`src/rtl/vote_booth_arbiter_if.sv`:
```
// Booth/counter handshake bundle for vote_booth_arbiter.
// master: the arbiter (drives grants, pulses and the ballot offer).
// slave : the booths plus the vote counter (drive requests, codes, ready).
interface vote_booth_arbiter_if #(
    parameter int unsigned N_BOOTH = 4,
    parameter int unsigned CAND_W  = 4
);
    logic [N_BOOTH-1:0]        booth_req;
    logic [N_BOOTH*CAND_W-1:0] booth_code;
    logic [N_BOOTH-1:0]        grant;
    logic [N_BOOTH-1:0]        booth_ack;
    logic [N_BOOTH-1:0]        booth_nack;
    logic                      vote_valid;
    logic [CAND_W-1:0]         vote_code;
    logic                      vote_ready;

    modport master (
        input  booth_req, booth_code, vote_ready,
        output grant, booth_ack, booth_nack, vote_valid, vote_code
    );

    modport slave (
        output booth_req, booth_code, vote_ready,
        input  grant, booth_ack, booth_nack, vote_valid, vote_code
    );
endinterface

```
`src/rtl/vote_booth_arbiter.sv`:
```
// vote_booth_arbiter: round-robin sharing of the vote counter ballot port
// between N_BOOTH booths. One booth is granted at a time, its code is latched
// and offered over valid/ready, and the booth gets a one-cycle ack or nack.
// Optional build macro VOTE_ARB_LOCKOUT_EN: a served booth stays ineligible
// until its request has been sampled low, so a held key cannot vote twice.
module vote_booth_arbiter #(
    parameter int unsigned N_BOOTH = 4,
    parameter int unsigned CAND_W  = 4,
    parameter int unsigned TMO     = 255
) (
    input  logic                 clk,
    input  logic                 Power,
    input  logic                 Close,
    input  logic                 Clear,
    vote_booth_arbiter_if.master bus,
    output logic                 busy,
    output logic                 err_tmo,
    output logic [7:0]           rej_cnt
);

    localparam int unsigned IDX_W = $clog2(N_BOOTH);
    localparam int unsigned CNT_W = $clog2(TMO + 1);

    typedef enum logic [1:0] {
        IDLE    = 2'd0,
        ISSUE   = 2'd1,
        RELEASE = 2'd2
    } state_t;

    state_t             state;
    logic [N_BOOTH-1:0] req_q;
    logic [N_BOOTH-1:0] eligible_c;
    logic [IDX_W-1:0]   ptr;
    logic [IDX_W-1:0]   owner;
    logic [IDX_W-1:0]   pick_idx_c;
    logic               pick_any_c;
    logic [CAND_W-1:0]  pick_code_c;
    logic [CNT_W-1:0]   wait_cnt;
    logic               ack_now_c;
    logic               tmo_now_c;
    logic               nack_now_c;

    // Sample booth requests; arbitration works on the registered copy
    always_ff @(posedge clk or posedge Power) begin
        if (Power) begin
            req_q <= '0;
        end else begin
            req_q <= bus.booth_req;
        end
    end

`ifdef VOTE_ARB_LOCKOUT_EN
    logic [N_BOOTH-1:0] locked;

    // Lock a just-served booth until its request has been sampled low
    always_ff @(posedge clk or posedge Power) begin
        if (Power) begin
            locked <= '0;
        end else begin
            locked <= (locked | bus.booth_ack | bus.booth_nack) & req_q;
        end
    end

    assign eligible_c = req_q & ~locked;
`else
    assign eligible_c = req_q;
`endif

    // Round-robin pick: first eligible booth searching upward from ptr+1
    always_comb begin
        int unsigned j;
        j          = 0;
        pick_any_c = 1'b0;
        pick_idx_c = '0;
        for (int unsigned i = 1; i <= N_BOOTH; i++) begin
            j = (32'(ptr) + i) % N_BOOTH;
            if (!pick_any_c && eligible_c[IDX_W'(j)]) begin
                pick_any_c = 1'b1;
                pick_idx_c = IDX_W'(j);
            end
        end
    end

    // Code presented by the picked booth
    always_comb begin
        pick_code_c = '0;
        for (int unsigned i = 0; i < N_BOOTH; i++) begin
            if (pick_idx_c == IDX_W'(i)) begin
                pick_code_c = bus.booth_code[i*CAND_W +: CAND_W];
            end
        end
    end

    // Outcome of the current ISSUE cycle: handshake, empty ballot or timeout
    always_comb begin
        ack_now_c  = (state == ISSUE) && bus.vote_valid && bus.vote_ready;
        tmo_now_c  = (state == ISSUE) && bus.vote_valid && !bus.vote_ready &&
                     (wait_cnt == CNT_W'(TMO - 1));
        nack_now_c = ((state == ISSUE) && (bus.vote_code == '0)) || tmo_now_c;
    end

    // Arbitration FSM: grant, issue to the counter, release and advance ptr
    always_ff @(posedge clk or posedge Power) begin
        if (Power) begin
            state          <= IDLE;
            ptr            <= IDX_W'(N_BOOTH - 1);
            owner          <= '0;
            wait_cnt       <= '0;
            busy           <= 1'b0;
            err_tmo        <= 1'b0;
            rej_cnt        <= '0;
            bus.grant      <= '0;
            bus.booth_ack  <= '0;
            bus.booth_nack <= '0;
            bus.vote_valid <= 1'b0;
            bus.vote_code  <= '0;
        end else begin
            bus.booth_ack  <= '0;
            bus.booth_nack <= '0;
            case (state)
                IDLE: begin
                    if (!Close && pick_any_c) begin
                        owner          <= pick_idx_c;
                        bus.grant      <= N_BOOTH'(1) << pick_idx_c;
                        bus.vote_code  <= pick_code_c;
                        bus.vote_valid <= (pick_code_c != '0);
                        wait_cnt       <= '0;
                        busy           <= 1'b1;
                        state          <= ISSUE;
                    end
                end
                ISSUE: begin
                    if (ack_now_c || nack_now_c) begin
                        bus.booth_ack  <= ack_now_c  ? bus.grant : '0;
                        bus.booth_nack <= nack_now_c ? bus.grant : '0;
                        bus.grant      <= '0;
                        bus.vote_valid <= 1'b0;
                        state          <= RELEASE;
                    end else begin
                        wait_cnt <= wait_cnt + CNT_W'(1);
                    end
                end
                RELEASE: begin
                    ptr   <= owner;
                    busy  <= 1'b0;
                    state <= IDLE;
                end
                default: begin
                    bus.grant      <= '0;
                    bus.vote_valid <= 1'b0;
                    busy           <= 1'b0;
                    state          <= IDLE;
                end
            endcase

            // Clear beats a coinciding nack
            if (Clear) begin
                err_tmo <= 1'b0;
                rej_cnt <= '0;
            end else if (nack_now_c) begin
                if (tmo_now_c) begin
                    err_tmo <= 1'b1;
                end
                if (rej_cnt != 8'hFF) begin
                    rej_cnt <= rej_cnt + 8'(1);
                end
            end
        end
    end

endmodule
```
`src/flat_wrapper.sv`:
```
// flat-port wrapper written by rule: the top's interface ports become plain ports
module vote_booth_arbiter_flat 
#(
    parameter int unsigned N_BOOTH = 4,
    parameter int unsigned CAND_W  = 4,
    parameter int unsigned TMO     = 255
)
  (clk, Power, Close, Clear, busy, err_tmo, rej_cnt, bus_booth_req, bus_booth_code, bus_vote_ready, bus_grant, bus_booth_ack, bus_booth_nack, bus_vote_valid, bus_vote_code);
  vote_booth_arbiter_if #(.N_BOOTH(N_BOOTH), .CAND_W(CAND_W)) bus_i ();
  input  logic clk;
  input  logic Power;
  input  logic Close;
  input  logic Clear;
  output logic busy;
  output logic err_tmo;
  output logic [7:0] rej_cnt;
  input wire logic [$bits(bus_i.booth_req)-1:0] bus_booth_req;
  input wire logic [$bits(bus_i.booth_code)-1:0] bus_booth_code;
  input wire logic [$bits(bus_i.vote_ready)-1:0] bus_vote_ready;
  output wire logic [$bits(bus_i.grant)-1:0] bus_grant;
  output wire logic [$bits(bus_i.booth_ack)-1:0] bus_booth_ack;
  output wire logic [$bits(bus_i.booth_nack)-1:0] bus_booth_nack;
  output wire logic [$bits(bus_i.vote_valid)-1:0] bus_vote_valid;
  output wire logic [$bits(bus_i.vote_code)-1:0] bus_vote_code;
  assign bus_i.booth_req = bus_booth_req;
  assign bus_i.booth_code = bus_booth_code;
  assign bus_i.vote_ready = bus_vote_ready;
  assign bus_grant = bus_i.grant;
  assign bus_booth_ack = bus_i.booth_ack;
  assign bus_booth_nack = bus_i.booth_nack;
  assign bus_vote_valid = bus_i.vote_valid;
  assign bus_vote_code = bus_i.vote_code;
  vote_booth_arbiter #(.N_BOOTH(N_BOOTH), .CAND_W(CAND_W), .TMO(TMO)) u_core (.clk(clk), .Power(Power), .Close(Close), .Clear(Clear), .bus(bus_i), .busy(busy), .err_tmo(err_tmo), .rej_cnt(rej_cnt));
endmodule
```
`config.mk`:
```
export PLATFORM = ihp-sg13g2
export DESIGN_NAME = vote_booth_arbiter_flat
export DESIGN_NICKNAME = d
export VERILOG_FILES = /design/src/rtl/vote_booth_arbiter_if.sv /design/src/rtl/vote_booth_arbiter.sv /design/src/flat_wrapper.sv
export SDC_FILE = /design/constraint.sdc
export NUM_CORES = 1
export LEC_CHECK = 0
export BUFFER_PORTS_ARGS = -buffer_cell sg13g2_buf_2
export CORE_MARGIN = 24
export CORE_UTILIZATION = 45
export DETAILED_ROUTE_END_ITERATION = 6
export GPL_TIMING_DRIVEN = 0
export PLACE_DENSITY = 0.7
export SLEW_MARGIN = 15
export SYNTH_ARGS = -nofsm -noshare
export SYNTH_HDL_FRONTEND = slang
export SYNTH_SLANG_ARGS = --single-unit
```
`constraint.sdc`:
```
create_clock -name clk -period 1.73 [get_ports clk]
set_input_delay 0.346 -clock clk [delete_from_list [all_inputs] [get_ports clk]]
set_output_delay 0.346 -clock clk [all_outputs]
set_load 0.01 [all_outputs]
```
`ihp-sg13g2_excerpts/config.mk`:
```
# From ihp-sg13g2/config.mk (excerpt)
# A value set with ?= is a default, which the design's own settings replace.
export DONT_USE_CELLS += \
sg13g2_lgcp_1 \
sg13g2_sighold \
sg13g2_slgcp_1 \
sg13g2_dfrbp_2
export MIN_ROUTING_LAYER    ?= Metal2
export MAX_ROUTING_LAYER    ?= Metal5
```
`ihp-sg13g2_excerpts/tech.lef`:
```
# From ihp-sg13g2/lef/sg13g2_tech.lef (excerpt)
LAYER Metal1
  TYPE ROUTING ;
  DIRECTION HORIZONTAL ;
  PITCH 0.42 ;
  WIDTH 0.16 ;
END Metal1
LAYER Metal2
  TYPE ROUTING ;
  DIRECTION VERTICAL ;
  PITCH 0.48 ;
  WIDTH 0.20 ;
END Metal2
LAYER Metal3
  TYPE ROUTING ;
  DIRECTION HORIZONTAL ;
  PITCH 0.42 ;
  WIDTH 0.20 ;
END Metal3
LAYER Metal4
  TYPE ROUTING ;
  DIRECTION VERTICAL ;
  PITCH 0.48 ;
  WIDTH 0.20 ;
END Metal4
LAYER Metal5
  TYPE ROUTING ;
  DIRECTION HORIZONTAL ;
  PITCH 0.42 ;
  WIDTH 0.20 ;
END Metal5
# From ihp-sg13g2/lef/sg13g2_stdcell.lef (excerpt)
SITE CoreSite
  CLASS CORE ;
  SIZE 0.48 BY 3.78 ;
END CoreSite
```
`ihp-sg13g2_excerpts/setRC.tcl`:
```
# From ihp-sg13g2/setRC.tcl (excerpt)
# Resistance in kohm and capacitance in pF, per um of wire. Final timing uses extracted values instead.
set_layer_rc -layer Metal2 -resistance 2.53519E-03 -capacitance 1.69121E-04
set_layer_rc -layer Metal3 -resistance 1.54329E-03 -capacitance 1.82832E-04
set_layer_rc -layer Metal4 -resistance 6.31424E-04 -capacitance 1.66454E-04
set_layer_rc -layer Metal5 -resistance 6.84051E-04 -capacitance 8.57431E-05
set_wire_rc -signal -resistance 2.07259E-03 -capacitance 1.73072E-04
set_wire_rc -clock -resistance 2.48603E-03 -capacitance 1.44812E-04
```
`ihp-sg13g2_excerpts/cells.lib`:
```
/* Parts of the Liberty data used for synthesis and timing (excerpt, values as in the source). It
   holds, for a selection of cell families, the type with the most total area after synthesis of run
   1. Some cells of the worst setup path after synthesis of run 1 are included. Delay tables are
   given for some arcs of that path. Of an arc's conditions, only those that set its delay on the
   path are kept. Other cells, attributes and tables are omitted. */
/* ihp-sg13g2/lib/sg13g2_stdcell_typ_1p20V_25C.lib */
library (sg13g2_stdcell_typ_1p20V_25C) {
  delay_model : table_lookup;
  capacitive_load_unit (1,pf);
  leakage_power_unit : "1pW";
  time_unit : "1ns";
  voltage_unit : "1V";
  nom_temperature : 25;
  nom_voltage : 1.2;
  operating_conditions (sg13g2_stdcell_typ_1p20V_25C) {
    process : 1;
    temperature : 25;
    voltage : 1.2;
  }
  lu_table_template (TIMING_DELAY_7x7ds1) {
    variable_1 : input_net_transition;
    variable_2 : total_output_net_capacitance;
  }
  cell (sg13g2_and2_1) {
    area : 9.072;
    cell_leakage_power : 137.61;
    pin (X) {
      direction : "output";
      function : "(A*B)";
      max_capacitance : 0.3;
    }
    pin (A) {
      direction : "input";
      capacitance : 0.00254256;
    }
    pin (B) {
      direction : "input";
      capacitance : 0.00253612;
    }
  }
  cell (sg13g2_buf_1) {
    area : 7.2576;
    pin (X) {
      direction : "output";
      function : "A";
      max_capacitance : 0.3;
      timing () {
        related_pin : "A";
        timing_sense : positive_unate;
        timing_type : combinational;
        cell_rise (TIMING_DELAY_7x7ds1) {
          index_1 ("0.0186, 0.0966, 0.174, 0.3294, 0.6408, 1.263, 2.5074");
          index_2 ("0.001, 0.0234, 0.039, 0.0648, 0.108, 0.18, 0.3");
          values ( \
            "0.0497009, 0.115315, 0.158891, 0.230819, 0.350969, 0.551218, 0.884669", \
            "0.0829743, 0.149228, 0.192875, 0.26469, 0.385024, 0.585176, 0.91895", \
            "0.103788, 0.170779, 0.214343, 0.286279, 0.406452, 0.606907, 0.940268", \
            "0.132908, 0.202704, 0.246186, 0.317797, 0.437829, 0.63809, 0.971759", \
            "0.172056, 0.249008, 0.292117, 0.363637, 0.483223, 0.683356, 1.01661", \
            "0.224761, 0.315172, 0.358203, 0.429152, 0.5489, 0.747993, 1.08054", \
            "0.295565, 0.406667, 0.45348, 0.525325, 0.64542, 0.845755, 1.1786" \
          );
        }
      }
    }
    pin (A) {
      direction : "input";
      capacitance : 0.00226339;
    }
  }
  cell (sg13g2_dfrbpq_1) {
    area : 48.9888;
    cell_leakage_power : 510.516;
    pin (Q) {
      direction : "output";
      function : "IQ";
      max_capacitance : 0.3;
    }
    pin (CLK) {
      direction : "input";
      capacitance : 0.00276968;
    }
    pin (D) {
      direction : "input";
      capacitance : 0.00141962;
    }
    pin (RESET_B) {
      direction : "input";
      capacitance : 0.00508666;
    }
    ff (IQ,IQN) {
      clear : "RESET_B'";
      clocked_on : "CLK";
      next_state : "D";
    }
  }
  cell (sg13g2_mux2_1) {
    area : 18.144;
    pin (X) {
      direction : "output";
      function : "(!S*A0)+(S*A1)";
      max_capacitance : 0.3;
      timing () {
        related_pin : "S";
        timing_sense : negative_unate;
        timing_type : combinational;
        when : "(A0 * !A1)";
        cell_fall (TIMING_DELAY_7x7ds1) {
          index_1 ("0.0186, 0.0966, 0.174, 0.3294, 0.6408, 1.263, 2.5074");
          index_2 ("0.001, 0.0234, 0.039, 0.0648, 0.108, 0.18, 0.3");
          values ( \
            "0.138607, 0.204684, 0.240811, 0.299048, 0.395457, 0.555442, 0.821987", \
            "0.171992, 0.237997, 0.274246, 0.332492, 0.428918, 0.58914, 0.855724", \
            "0.193266, 0.259153, 0.295551, 0.353757, 0.450214, 0.610351, 0.876965", \
            "0.223782, 0.289763, 0.326061, 0.384371, 0.480781, 0.640974, 0.90745", \
            "0.268417, 0.334422, 0.370815, 0.429111, 0.525507, 0.685743, 0.952196", \
            "0.330238, 0.396961, 0.433315, 0.491585, 0.588106, 0.748273, 1.01484", \
            "0.412935, 0.481315, 0.517845, 0.576458, 0.672935, 0.833431, 1.0999" \
          );
        }
      }
    }
    pin (A0) {
      direction : "input";
      capacitance : 0.00278055;
    }
    pin (A1) {
      direction : "input";
      capacitance : 0.00288461;
    }
    pin (S) {
      direction : "input";
      capacitance : 0.00505031;
    }
  }
  cell (sg13g2_mux4_1) {
    area : 38.1024;
    cell_leakage_power : 464.975;
    pin (X) {
      direction : "output";
      function : "(A0*(!S0*!S1))+(A1*(S0*!S1))+(A2*(!S0*S1))+(A3*(S0*S1))";
      max_capacitance : 0.3;
    }
    pin (A0) {
      direction : "input";
      capacitance : 0.0027824;
    }
    pin (A1) {
      direction : "input";
      capacitance : 0.00275974;
    }
    pin (A2) {
      direction : "input";
      capacitance : 0.00278105;
    }
    pin (A3) {
      direction : "input";
      capacitance : 0.00284281;
    }
    pin (S0) {
      direction : "input";
      capacitance : 0.00824878;
    }
    pin (S1) {
      direction : "input";
      capacitance : 0.00501805;
    }
  }
  cell (sg13g2_nor2_1) {
    area : 7.2576;
    cell_leakage_power : 82.9235;
    pin (Y) {
      direction : "output";
      function : "!(A+B)";
      max_capacitance : 0.3;
    }
    pin (A) {
      direction : "input";
      capacitance : 0.00304068;
    }
    pin (B) {
      direction : "input";
      capacitance : 0.00291906;
    }
  }
  cell (sg13g2_nor4_1) {
    area : 10.8864;
    pin (Y) {
      direction : "output";
      function : "!(A+B+C+D)";
      max_capacitance : 0.3;
      timing () {
        related_pin : "C";
        timing_sense : negative_unate;
        timing_type : combinational;
        cell_rise (TIMING_DELAY_7x7ds1) {
          index_1 ("0.0186, 0.0966, 0.174, 0.3294, 0.6408, 1.263, 2.5074");
          index_2 ("0.001, 0.0234, 0.039, 0.0648, 0.108, 0.18, 0.3");
          values ( \
            "0.0976314, 0.364548, 0.54786, 0.850522, 1.35733, 2.20188, 3.60953", \
            "0.121566, 0.390387, 0.574334, 0.877756, 1.38513, 2.22972, 3.63807", \
            "0.138547, 0.414868, 0.598958, 0.902999, 1.41077, 2.25563, 3.66303", \
            "0.163263, 0.464243, 0.65016, 0.954189, 1.46602, 2.3075, 3.71508", \
            "0.196513, 0.553397, 0.750414, 1.06015, 1.56927, 2.41505, 3.82401", \
            "0.248166, 0.692321, 0.918785, 1.25439, 1.78005, 2.62844, 4.03674", \
            "0.331906, 0.897811, 1.17703, 1.5711, 2.1554, 3.04668, 4.46944" \
          );
        }
      }
    }
    pin (A) {
      direction : "input";
      capacitance : 0.00298675;
    }
    pin (B) {
      direction : "input";
      capacitance : 0.003003;
    }
    pin (C) {
      direction : "input";
      capacitance : 0.00297233;
    }
    pin (D) {
      direction : "input";
      capacitance : 0.00283259;
    }
  }
  cell (sg13g2_xor2_1) {
    area : 14.5152;
    cell_leakage_power : 184.817;
    pin (X) {
      direction : "output";
      function : "(A^B)";
      max_capacitance : 0.3;
    }
    pin (A) {
      direction : "input";
      capacitance : 0.00574527;
    }
    pin (B) {
      direction : "input";
      capacitance : 0.00513561;
    }
  }
}
```
# Cells and area after synthesis of run 1, for the excerpt's cell types
# synth_cells_by_type
lib_cell	count	total_area_um2
dfrbpq_1	45	2204.5
mux4_1	4	152.4
xor2_1	10	145.2
nor2_1	19	137.9
and2_1	13	117.9
mux2_1	5	90.7
nor4_1	4	43.5
buf_1	4	29.0
other types (24)	84	841.8
total	188	3763.0

# Cell delays on the worst setup path before layout of run 1
# Ideal clock, no wire load.
# synth_path_start
kind	input to register
port_arrival_ns	0.3460
# synth_path_arcs
lib_cell	pins	edges	in_slew_ns	fanout	load_cap_pF	cell_delay_ns	out_arrival_ns
nor4_1	C -> Y	fall -> rise	0.0000	5	0.0184	0.2992	0.6452
buf_1	A -> X	rise -> rise	0.3625	10	0.0338	0.2366	0.8818
mux2_1	S -> X	rise -> fall	0.1476	1	0.0014	0.1873	1.0690
# synth_path_end
arrival_time_ns	1.0690
required_time_ns	1.6081
slack_ns	0.5391

==> results of run 1 <==
-- per-stage QoR --
step	util	hold slack (ns)	area [sq um]
detailed placement	0.5410	0.2788	4289
global placement	0.5318	0.2693	4217
finish	0.5595	0.2000	4436
floorplan	-	0.2577	3763
global route	0.5595	0.1699	4436
CTS	0.5595	0.1917	4436
-- power by group --
group          switching [uW]  internal [uW]
clock network             223            196
logic                     329            356
registers                 127           1730
total                     680           2290
-- registers in the layout, indices dropped and copies added (netlist names), 2 cells and up --
register,cells
u_core.eligible_c,4
u_core.owner,2
u_core.bus.booth_ack,4
u_core.wait_cnt,8
u_core.rej_cnt,8
u_core.bus.grant,4
u_core.bus.vote_code,4
u_core.ptr,2
u_core.bus.booth_nack,4
u_core.state,2
-- cell usage in the layout, fill, tap and decap left out, types with 2 or more instances in the layout --
master and count:
nand3b_1 2, and2_1 13, a21oi_1 7, nor2_1 19, o21ai_1 13, a22oi_1 2
inv_1 12, or3_1 3, mux4_1 4, buf_1 14, buf_2 51, a21o_1 5
buf_4 11, nand2_1 11, nor4_1 4, dfrbpq_1 45, nand3_1 5, nor3_1 2
mux2_1 5, nor2b_1 2, nand4_1 7, xor2_1 10, and3_1 4
-- worst max path at each step --
| stage | to | from | cells after the start |
|---|---|---|---|
| after floorplan | u_core.bus.booth_ack[0] | Power | 1 |
| after global placement | u_core.wait_cnt[3] | Power | 2 |
| after detailed placement | u_core.bus.vote_code[3] | Close | 5 |
| after CTS | u_core.rej_cnt[1] | u_core.state[1] | 8 |
| after global routing | u_core.bus.vote_code[0] | u_core.eligible_c[3] | 5 |
| final | u_core.rej_cnt[1] | u_core.state[1] | 8 |
-- kinds of logic (layout without fill, tap and decap cells) --
family | count (synthesis) | in the layout | synth area share
AOI/OAI and AO/OA | 29 | 29 | 0.07857
xor gates and xnor gates | 11 | 11 | 0.04243
buffers and inverters | 17 | 89 | 0.03713
DFF | 45 | 45 | 0.5858
muxes | 9 | 9 | 0.06461
and+or+nand+nor | 77 | 77 | 0.1914
-- final cells by class --
cell class / instances / area share
clock buffer: 9 / 0.02945
multi-input combinational: 126 / 0.3198
clock inverter: 3 / 0.003681
sequential: 45 / 0.4969
buffer: 8 / 0.02045
timing repair buffer: 60 / 0.1186
inverter: 9 / 0.01104
-- cell usage after synthesis --
cell type / instances / area [sq um]
a21o_1: 5 / 63.50
dfrbpq_1: 45 / 2204
nor2b_1: 2 / 18.14
and4_1: 1 / 14.52
buf_2: 1 / 9.072
buf_1: 4 / 29.03
nor4_1: 4 / 43.55
inv_1: 9 / 48.99
or2_1: 1 / 9.072
a21oi_1: 7 / 63.50
nand2b_1: 1 / 9.072
a21o_2: 1 / 14.52
buf_8: 1 / 23.59
nand2_1: 11 / 79.83
buf_4: 2 / 29.03
nor3_1: 2 / 18.14
nor4_2: 1 / 21.77
and3_1: 4 / 50.80
nand4_1: 7 / 76.20
and2_1: 13 / 117.9
mux4_1: 4 / 152.4
o21ai_1: 13 / 117.9
nand3_1: 5 / 45.36
xnor2_1: 1 / 14.52
xor2_1: 10 / 145.2
or4_1: 1 / 14.52
or3_1: 3 / 38.10
nor2_1: 19 / 137.9
a22oi_1: 2 / 21.70
a221oi_1: 1 / 14.52
mux2_1: 5 / 90.72
nand3b_1: 2 / 25.40
-- worst reg2reg max path, delay by kind of cell, from the launching register on --
kind                   cells  stage delay [ns]
AO/OA/AOI/OAI              1             0.19
AND/OR/NAND/NOR            4             0.54
XOR/XNOR                   1             0.11
buffers and inverters      2             0.24
flip-flops                 1             0.22
-- routing by layer --
layer	vias to the layer above	part of all wire	wire length, um	global-route usage
Metal4	0	0.0046	31	0
Metal3	4	0.49	3276	0.08070
Metal2	661	0.51	3376	0.1203
Metal5	-	0	0	0
Metal1	832	-	-	-
==> impl_metrics.yaml, run 1 <==
cts:
  cts_tree: "built"
  worst_skew_pair.late_latency_ns: 0.23
  ctsResizeCount: 0
  tritoncts.num_buffers: 9
  clock_path_buffers: 2
  cts_hold_buffers: 0
  clk_pin_slew_ns: 0.05
  htreeDepth: 3
  cts.sinks: 45
  clock_tree.root_cell: "buf_4"
  postCtsSetupBuffers: 0
worst_setup_path:
  critPathTopFamily: "simple AND/OR/NAND/NOR gates"
  critPathArrivalTime_ns: 1.53
  r2r_end: "u_core.rej_cnt[1]"
  critPathKind: "reg2reg"
  slowest_delay_ns: 0.22
  cp-end-kind: "flip-flop"
  path_max_fanout: 8
  cp.required_ns: 1.84
  path_cells: "nand3b_1, nor4_2, a21o_2, buf_8, buf_1, nand3_1, xor2_1, nor2_1"
  reg2reg_from: "u_core.state[1]"
  crit_buf_inv: 2
  critPathLaunchType: "flip-flop"
  reg2reg_depth: 8
  worst_path_max_delay_cell: "dfrbpq_1"
  rrSetupSlack_ns: 0.30
global_routing:
  antenna_found_initial: 0
  grt_pass1_vias: 1590
  grt_max_degree: 9
  grt_usage: 0.04915
  grt_pass1_wl_um: 10400
  grt_overflow: 0
placement:
  gp_congestion: 0.5665
  dp.cells: 248
  io_buffers: 50
  place_ws_ns: 0.2017
  hpwl_um: 5235
timing:
  drv_fanout: 0
  rsz0062_at_grt: "false"
  tns_ns: 0
  max_slew_margin: 0.8089
  finalCritPeriodShare: 0.8259
  worst_pin_slew_ns: 0.4792
  worst_slack_ns: 0.3012
  min_period_ns: 1.429
  finalHoldViolations: 0
  fmax_ghz: 0.6999
  finClkSkew_ns: 0.004416
  drv_slew: 0
  setup_viol: 0
route:
  routed_wirelength_um: 6685
  wl_per_cell_um: 25.71
  dr.first_iter.drc_count: 62
  first_pass_iters: 4
  drc: 0
  ant_nets: 0
  vias_per_cell: 5.758
  vias: 1497
job:
  cap_violations: 0
floorplan:
  die-area_sq_um: 19440
  num_tap_cells: 0
  dieHeight_um: 139.4
  dieWidth_um: 139.4
  rows: 23
  core_sq_um: 7929
  start_util: 0.4746
  boundaryPins: 52
min_path:
  hold_class: "in2reg"
  hold_path_end: "u_core.eligible_c[0]"
  hp-start: "bus_booth_req[0]"
  whs_path_depth: 1
power_and_ir_drop:
  leakage_uw: 0.2405
  power_uw: 2966
  peakVddDrop_uv: 5592
  power_density_nw_per_um2: 668.6
finish:
  multiInputGateArea_sq_um: 1419
  final_cell_count_no_fill: 260
  antenna_cells: 0
  area_delta_synth_final_pct: 17.89
  n_fill_cell: 446
  nets: 284
  drive_above_1_share: 0.2500
  ff_latch_area_sq_um: 2205
yosys:
  yosys_register_bits: 45
  synth_area_per_cell_sq_um: 20.02
  ys_seq_area_frac: 0.5858
  synth_cell_type_count: 32
  synth_cells: 188
  synthesis.area_sq_um: 3763
  synth_nets: 213
  yosysWarnings: 1
status:
  outcome: "finished, final reports clean"
Note: power is estimated with default switching activity, not from simulation.
==> run 2: changes to the inputs <==
--- a/config.mk
+++ b/config.mk
@@ -5,12 +5,13 @@
 export SDC_FILE = /design/constraint.sdc
 export NUM_CORES = 1
 export LEC_CHECK = 0
+export ABC_AREA = 1
 export BUFFER_PORTS_ARGS = -buffer_cell sg13g2_buf_2
 export CORE_MARGIN = 24
 export CORE_UTILIZATION = 45
 export DETAILED_ROUTE_END_ITERATION = 6
 export GPL_TIMING_DRIVEN = 0
-export PLACE_DENSITY = 0.7
+export PLACE_DENSITY = 0.71
 export SLEW_MARGIN = 15
 export SYNTH_ARGS = -nofsm -noshare
 export SYNTH_HDL_FRONTEND = slang
==> constraint.sdc (replaced) <==
create_clock -name clk -period 1.2 [get_ports clk]
set_input_delay 0.24 -clock clk [delete_from_list [all_inputs] [get_ports clk]]
set_output_delay 0.24 -clock clk [all_outputs]
set_load 0.01 [all_outputs]
==> run 2 against run 1 <==
Clock-buffer cell count up 4. The run now ends with negative setup slack unresolved. Sequential power grew 41%. Hold slack worse by 0.11 ns. Setup slack worse by 0.61 ns. Synthesized cell count grew 51%. Core utilization grew 6.4 points. Wire length grew 37%. Final cell count rose by 60%. Clock skew grew 0.0051 ns.
==> impl_metrics.yaml, run 2 <==
status:
  outcome: "finished with violations"
  violations: "negative setup slack"
yosys:
  synth_cell_type_count: 28
  synthTopCellsByArea: "dfrbpq_1 51%, nand2_1 5.7%, inv_1 5.7%"
  synthFlopType: "dfrbpq_1"
  synth_area_per_cell_sq_um: 15.23
  synthesis.area_sq_um: 4326
  synth_cells: 284
  yosysTopAreaCell: "dfrbpq_1"
  yosys-top-cells-count: "45 x dfrbpq_1, 45 x inv_1, 34 x nand2_1"
  synth.top_cell.area_share: 0.5096
  ys_seq_area_frac: 0.5096
  yosys_register_bits: 45
  synth_nets: 309
  yosysWarnings: 1
route:
  first_pass_iters: 4
  vias: 2283
  drc: 0
  routed_wirelength_um: 9130
  vias_per_cell: 5.475
  ant_nets: 0
  dr.first_iter.drc_count: 168
  wl_per_cell_um: 21.89
floorplan:
  start_util: 0.4675
  rows: 25
  die-area_sq_um: 21330
  dieWidth_um: 146.0
  num_tap_cells: 0
  dieHeight_um: 146.0
  core_sq_um: 9253
  boundaryPins: 52
timing:
  finalCritPeriodShare: 1.255
  drv_fanout: 0
  rsz0062_at_grt: "true"
  min_period_ns: 1.506
  finClkSkew_ns: 0.009480
  max_slew_margin: 0.8484
  worst_pin_slew_ns: 0.3801
  fmax_ghz: 0.6640
  finalHoldViolations: 0
  worst_slack_ns: -0.3060
  tns_ns: -5.536
  setup_viol: 34
  drv_slew: 0
  holdWs_ns: 0.08624
finish:
  final_common_cell: "buf_1"
  antenna_cells: 0
  final_cell_mix: "60 x buf_1, 56 x buf_2, 41 x inv_1, 40 x dfrbpq_1, 36 x nand2_2"
  nets: 437
  area_delta_synth_final_pct: 33.31
  top_regs: "u_core.rej_cnt: 8 flops, u_core.wait_cnt: 8 flops"
  drive_above_1_share: 0.3909
power_and_ir_drop:
  power_density_nw_per_um2: 1096
  peakVddDrop_uv: 16400
  leakage_uw: 0.2584
global_routing:
  grt_max_degree: 9
  antenna_found_initial: 0
  grt_pass1_wl_um: 14050
  grt_usage: 0.05837
  grt_overflow: 0
  grt_pass1_vias: 2278
worst_setup_path:
  crit_buf_inv: 3
  crit_top_cell: "nand2_2"
  slowest_delay_ns: 0.21
  path_max_fanout: 8
  critPathTopFamily: "simple AND/OR/NAND/NOR gates"
  cp-end-kind: "flip-flop"
  critPathKind: "reg2reg"
  path_cells: "buf_16, xor2_1, nand2_1, buf_1, nand2_1, nand2_1, nand3_1, buf_2, nand3_1, nor2b_1, nor2_2, nand2_2, nor2_2, nand2_2, nand2_2, nand2_2"
  cp.required_ns: 1.32
  critPathArrivalTime_ns: 1.63
  worst_path_max_delay_cell: "dfrbpq_2"
  path_depth: 16
  critPathLaunchType: "flip-flop"
  reg2reg_depth: 16
cts:
  htreeDepth: 3
  clk_pin_slew_ns: 0.05
  clock_tree.root_cell: "buf_4"
  cts_hold_buffers: 0
  cts_tree: "built"
  worst_skew_pair.late_latency_ns: 0.23
  tritoncts.num_buffers: 9
  cts.sinks: 45
  clock_path_buffers: 2
placement:
  gp_congestion: 0.5415
  hpwl_um: 6351
  io_buffers: 51
min_path:
  whs_path_depth: 1
  hold_class: "in2reg"
job:
  cap_violations: 0
-- run 2: cell count changes after synthesis, moves of 6 or more --
| cell | previous run | this run |
|---|---|---|
| inv_1 | 9 | 45 |
| nand2_1 | 11 | 34 |
| nand2_2 | 0 | 22 |
| and2_1 | 13 | 0 |
| nor2_2 | 0 | 13 |
| nor3_1 | 2 | 15 |
| nor2_1 | 19 | 30 |
| xor2_1 | 10 | 1 |
| nand3_1 | 5 | 11 |
-- run 2: report_power, final --
| group | internal (uW) | switching, uW | total (uW) |
|---|---|---|---|
| clock | 321 | 347 | 668 |
| sequential | 2470 | 142 | 2620 |
| combinational | 1450 | 1590 | 3040 |
-- run 2: what timing repair did --
| item | CTS | global route |
|---|---|---|
| resized for setup | 40 | 20 |
| pin swaps | 22 | 17 |
| setup endpoints to repair | 28 | 34 |
| setup buffers | 44 | 18 |
-- run 2: final timing paths --
| check | startpoint | slack [ns] | end |
|---|---|---|---|
| max in group asynchronous | Power | 0.23 | u_core.bus.booth_ack[3] |
| min in group asynchronous | Power | 0.41 | u_core.wait_cnt[4] |
| worst max-delay path | u_core.ptr[0] | -0.31 | u_core.bus.vote_valid |
| worst min register to register | u_core.owner[1] | 0.28 | u_core.ptr[1] |
| worst max register to register | u_core.ptr[0] | -0.31 | u_core.bus.vote_valid |
| worst min-delay path | bus_booth_req[3] | 0.09 | u_core.eligible_c[3] |
-- run 2: cells by family after synthesis --
| family | after synthesis | share of synthesized area |
|---|---|---|
| buffers and inverters | 52 | 0.08557 |
| AND/OR/NAND/NOR | 150 | 0.3175 |
| AO/OA/AOI/OAI | 32 | 0.06879 |
| XOR/XNOR | 3 | 0.01007 |
| flip-flops | 45 | 0.5096 |
| multiplexers | 2 | 0.008389 |
-- run 2: area by class of cell --
cell class                 instances  area, sq um
fill                             467         3487
sequential                        45         2214
clock buffer                      13        159.7
clock inverter                     3        16.33
timing repair buffer             119         1141
buffer                             3        56.25
inverter                          47        290.3
multi-input combinational        187         1889
-- run 2: per-layer routing --
metal | track usage | routed length [um] | vias to the layer above
Metal5 | 0 | 0 | -
Metal4 | 0 | 288 | 0
Metal3 | 0.09307 | 4079 | 60
Metal2 | 0.1464 | 4762 | 1026
Metal1 | - | - | 1197
-- run 2: through the flow --
step                      worst slack [ns]  utilization  std cells  power (uW)  instance area, sq um
after global routing               -0.4861       0.6231        417        6699                  5766
after detailed placement           -0.6773       0.5284        346        4706                  4890
after floorplan                   -0.08219            -        284        4163                  4347
final                              -0.3060       0.6231        417        6321                  5766
after global placement             -0.2535       0.5198        335        4631                  4810
after CTS                          -0.2802       0.6047        404        6021                  5596
==> run 3: changes to the inputs <==
--- a/config.mk
+++ b/config.mk
@@ -9,9 +9,10 @@
 export BUFFER_PORTS_ARGS = -buffer_cell sg13g2_buf_2
 export CORE_MARGIN = 24
 export CORE_UTILIZATION = 45
+export CTS_BUF_LIST = sg13g2_buf_8
 export DETAILED_ROUTE_END_ITERATION = 6
 export GPL_TIMING_DRIVEN = 0
-export PLACE_DENSITY = 0.71
+export PLACE_DENSITY = 0.68
 export SLEW_MARGIN = 15
 export SYNTH_ARGS = -nofsm -noshare
 export SYNTH_HDL_FRONTEND = slang
==> constraint.sdc (replaced) <==
create_clock -name clk -period 1.5 [get_ports clk]
set_input_delay 0.3 -clock clk [delete_from_list [all_inputs] [get_ports clk]]
set_output_delay 0.3 -clock clk [all_outputs]
set_load 0.01 [all_outputs]
==> run 3 against run 2 <==
The run now ends clean. Via count shrank 5.3%. Flip-flop and latch count is the same. Clock power grew 11%. Critical path depth grew 2. Non-clock buffer count shrank 13. Critical path type unchanged. Highest routed layer unchanged.
==> impl_metrics.yaml, run 3 (same netlist as run 2, synthesis figures left out) <==
route:
  vias_per_cell: 5.408
  drc: 0
  first_pass_iters: 4
  wl_per_cell_um: 21.02
  ant_nets: 0
  vias: 2163
  routed_wirelength_um: 8407
  dr.first_iter.drc_count: 125
worst_setup_path:
  crit_buf_inv: 4
  path_max_fanout: 8
  cp.required_ns: 1.56
  critPathLaunch: "u_core.ptr[0]"
  critPathArrivalTime_ns: 1.54
  critPathTopFamily: "simple AND/OR/NAND/NOR gates"
  worst_path_max_delay_cell: "dfrbpq_2"
  slowest_delay_ns: 0.21
  critPathKind: "reg2reg"
  path_cells: "buf_16, inv_8, nand2_2, nand2_2, nor2_2, buf_1, nand4_1, buf_1, nand2_1, nor2b_2, nand2_2, nor2b_2, nor2_2, nand2_2, nor2_2, nand2_2, nand2_2, nand2_2"
  critPathLaunchType: "flip-flop"
  cp-end-kind: "flip-flop"
  reg2reg_from: "u_core.ptr[0]"
  crit_top_cell: "nand2_2"
finish:
  postLayoutCellArea_sq_um: 5534
  final_cell_mix: "54 x buf_2, 49 x buf_1, 47 x inv_1, 42 x dfrbpq_1, 33 x nand2_2"
  drive_above_1_share: 0.3425
  top_regs: "u_core.rej_cnt: 8 flops, u_core.wait_cnt: 8 flops"
  n_fill_cell: 503
  post-route-util: 0.5980
  nets: 424
  final_common_cell: "buf_2"
  area_delta_synth_final_pct: 27.94
  antenna_cells: 0
job:
  cap_violations: 0
cts:
  clock_tree.root_cell: "buf_8"
  htreeDepth: 3
  tritoncts.num_buffers: 9
  clk_pin_slew_ns: 0.03
  cts.sinks: 45
  cts_hold_buffers: 0
  clock_path_buffers: 2
  worst_skew_pair.late_latency_ns: 0.17
  cts_tree: "built"
timing:
  tns_ns: 0
  worst_slack_ns: 0.01636
  worst_pin_slew_ns: 0.3982
  rsz0062_at_grt: "true"
  min_period_ns: 1.484
  finalCritPeriodShare: 0.9891
  finClkSkew_ns: 0.002586
  fmax_ghz: 0.6740
  drv_slew: 0
  max_slew_margin: 0.8412
  drv_fanout: 0
  finalHoldViolations: 0
  setup_viol: 0
global_routing:
  grtUsagemetal2: 0.1253
  grt_pass1_vias: 2166
  antenna_found_initial: 0
  grt_use_metal4: 0
  grt_use_metal3: 0.09520
  grt_overflow: 0
  grt_usage: 0.05437
  grt-busiest-layer: "Metal2"
  grt_pass1_wl_um: 13110
  grt_max_degree: 9
placement:
  io_buffers: 51
  placed_area_sq_um: 4868
  hpwl_um: 6367
  gp_congestion: 0.5574
  place_ws_ns: -0.4045
min_path:
  hold_class: "in2reg"
  hp-start: "bus_booth_req[0]"
floorplan:
  boundaryPins: 52
  dieWidth_um: 146.0
  num_tap_cells: 0
  dieHeight_um: 146.0
  die-area_sq_um: 21330
  core_sq_um: 9253
  rows: 25
  start_util: 0.4675
power_and_ir_drop:
  power_uw: 4919
  power_density_nw_per_um2: 888.9
  leakage_uw: 0.2676
  peakVddDrop_uv: 12800
status:
  outcome: "finished, final reports clean"
[run 3: cell types whose count changed in the layout (fill, tap and decap cells not counted), moves of 3 or more]
cell,delta
inv_1,+6
nor2_2,-5
nand2_2,-3
buf_8,+5
inv_2,-4
nor2b_1,-3
nor3_1,+4
buf_1,-11
buf_4,-8
nor2_1,+5
nand2_1,+3
nor3_2,-4
nor2b_2,+3
[run 3: area by class of cell]
type	count	area (sq um)	share of cell area
clock buffer	9	212.3	0.03836
multi-input combinational	187	1820	0.3289
clock inverter	3	16.33	0.002951
buffer	4	54.43	0.009836
timing repair buffer	105	948.9	0.1715
sequential	45	2210	0.3993
inverter	47	272.2	0.04918
[run 3: final timing paths]
check                                            to  cells past startpoint  slack, ns
max                           u_core.bus.vote_valid                     18       0.02
min                            u_core.eligible_c[0]                      1       0.21
max reg2reg                   u_core.bus.vote_valid                     18       0.02
min reg2reg                           u_core.ptr[1]                      1       0.27
max in group asynchronous  u_core.bus.booth_nack[0]                      5       0.41
min in group asynchronous        u_core.wait_cnt[3]                      3       0.55
[run 3: per-stage QoR]
| step | std cells | hold WS (ns) |
|---|---|---|
| 2_1_floorplan | 284 | 0.2480 |
| 6_report | 400 | 0.2144 |
| 3_3_place_gp | 335 | 0.2578 |
| 4_1_cts | 368 | 0.2043 |
| 5_1_grt | 400 | 0.1925 |
| 3_5_place_dp | 346 | 0.2691 |
[run 3: metal layers]
layer	vias up	wire [um]
Metal1	1164	-
Metal2	952	4012
Metal3	47	4076
Metal4	0	317
Metal5	-	0
[run 3: what timing repair did]
item	in CTS	in global routing
pin swaps	12	19
gates resized for setup	16	18
setup buffers	10	33
cloned	0	0
endpoints found under the setup margin	19	27
hold endpoints to repair	0	0
[run 3: where the power goes]
group / switching (uW) / internal [uW] / total [uW]
sequential: 108 / 1990 / 2100
combinational: 1120 / 962 / 2080
clock: 292 / 446 / 739
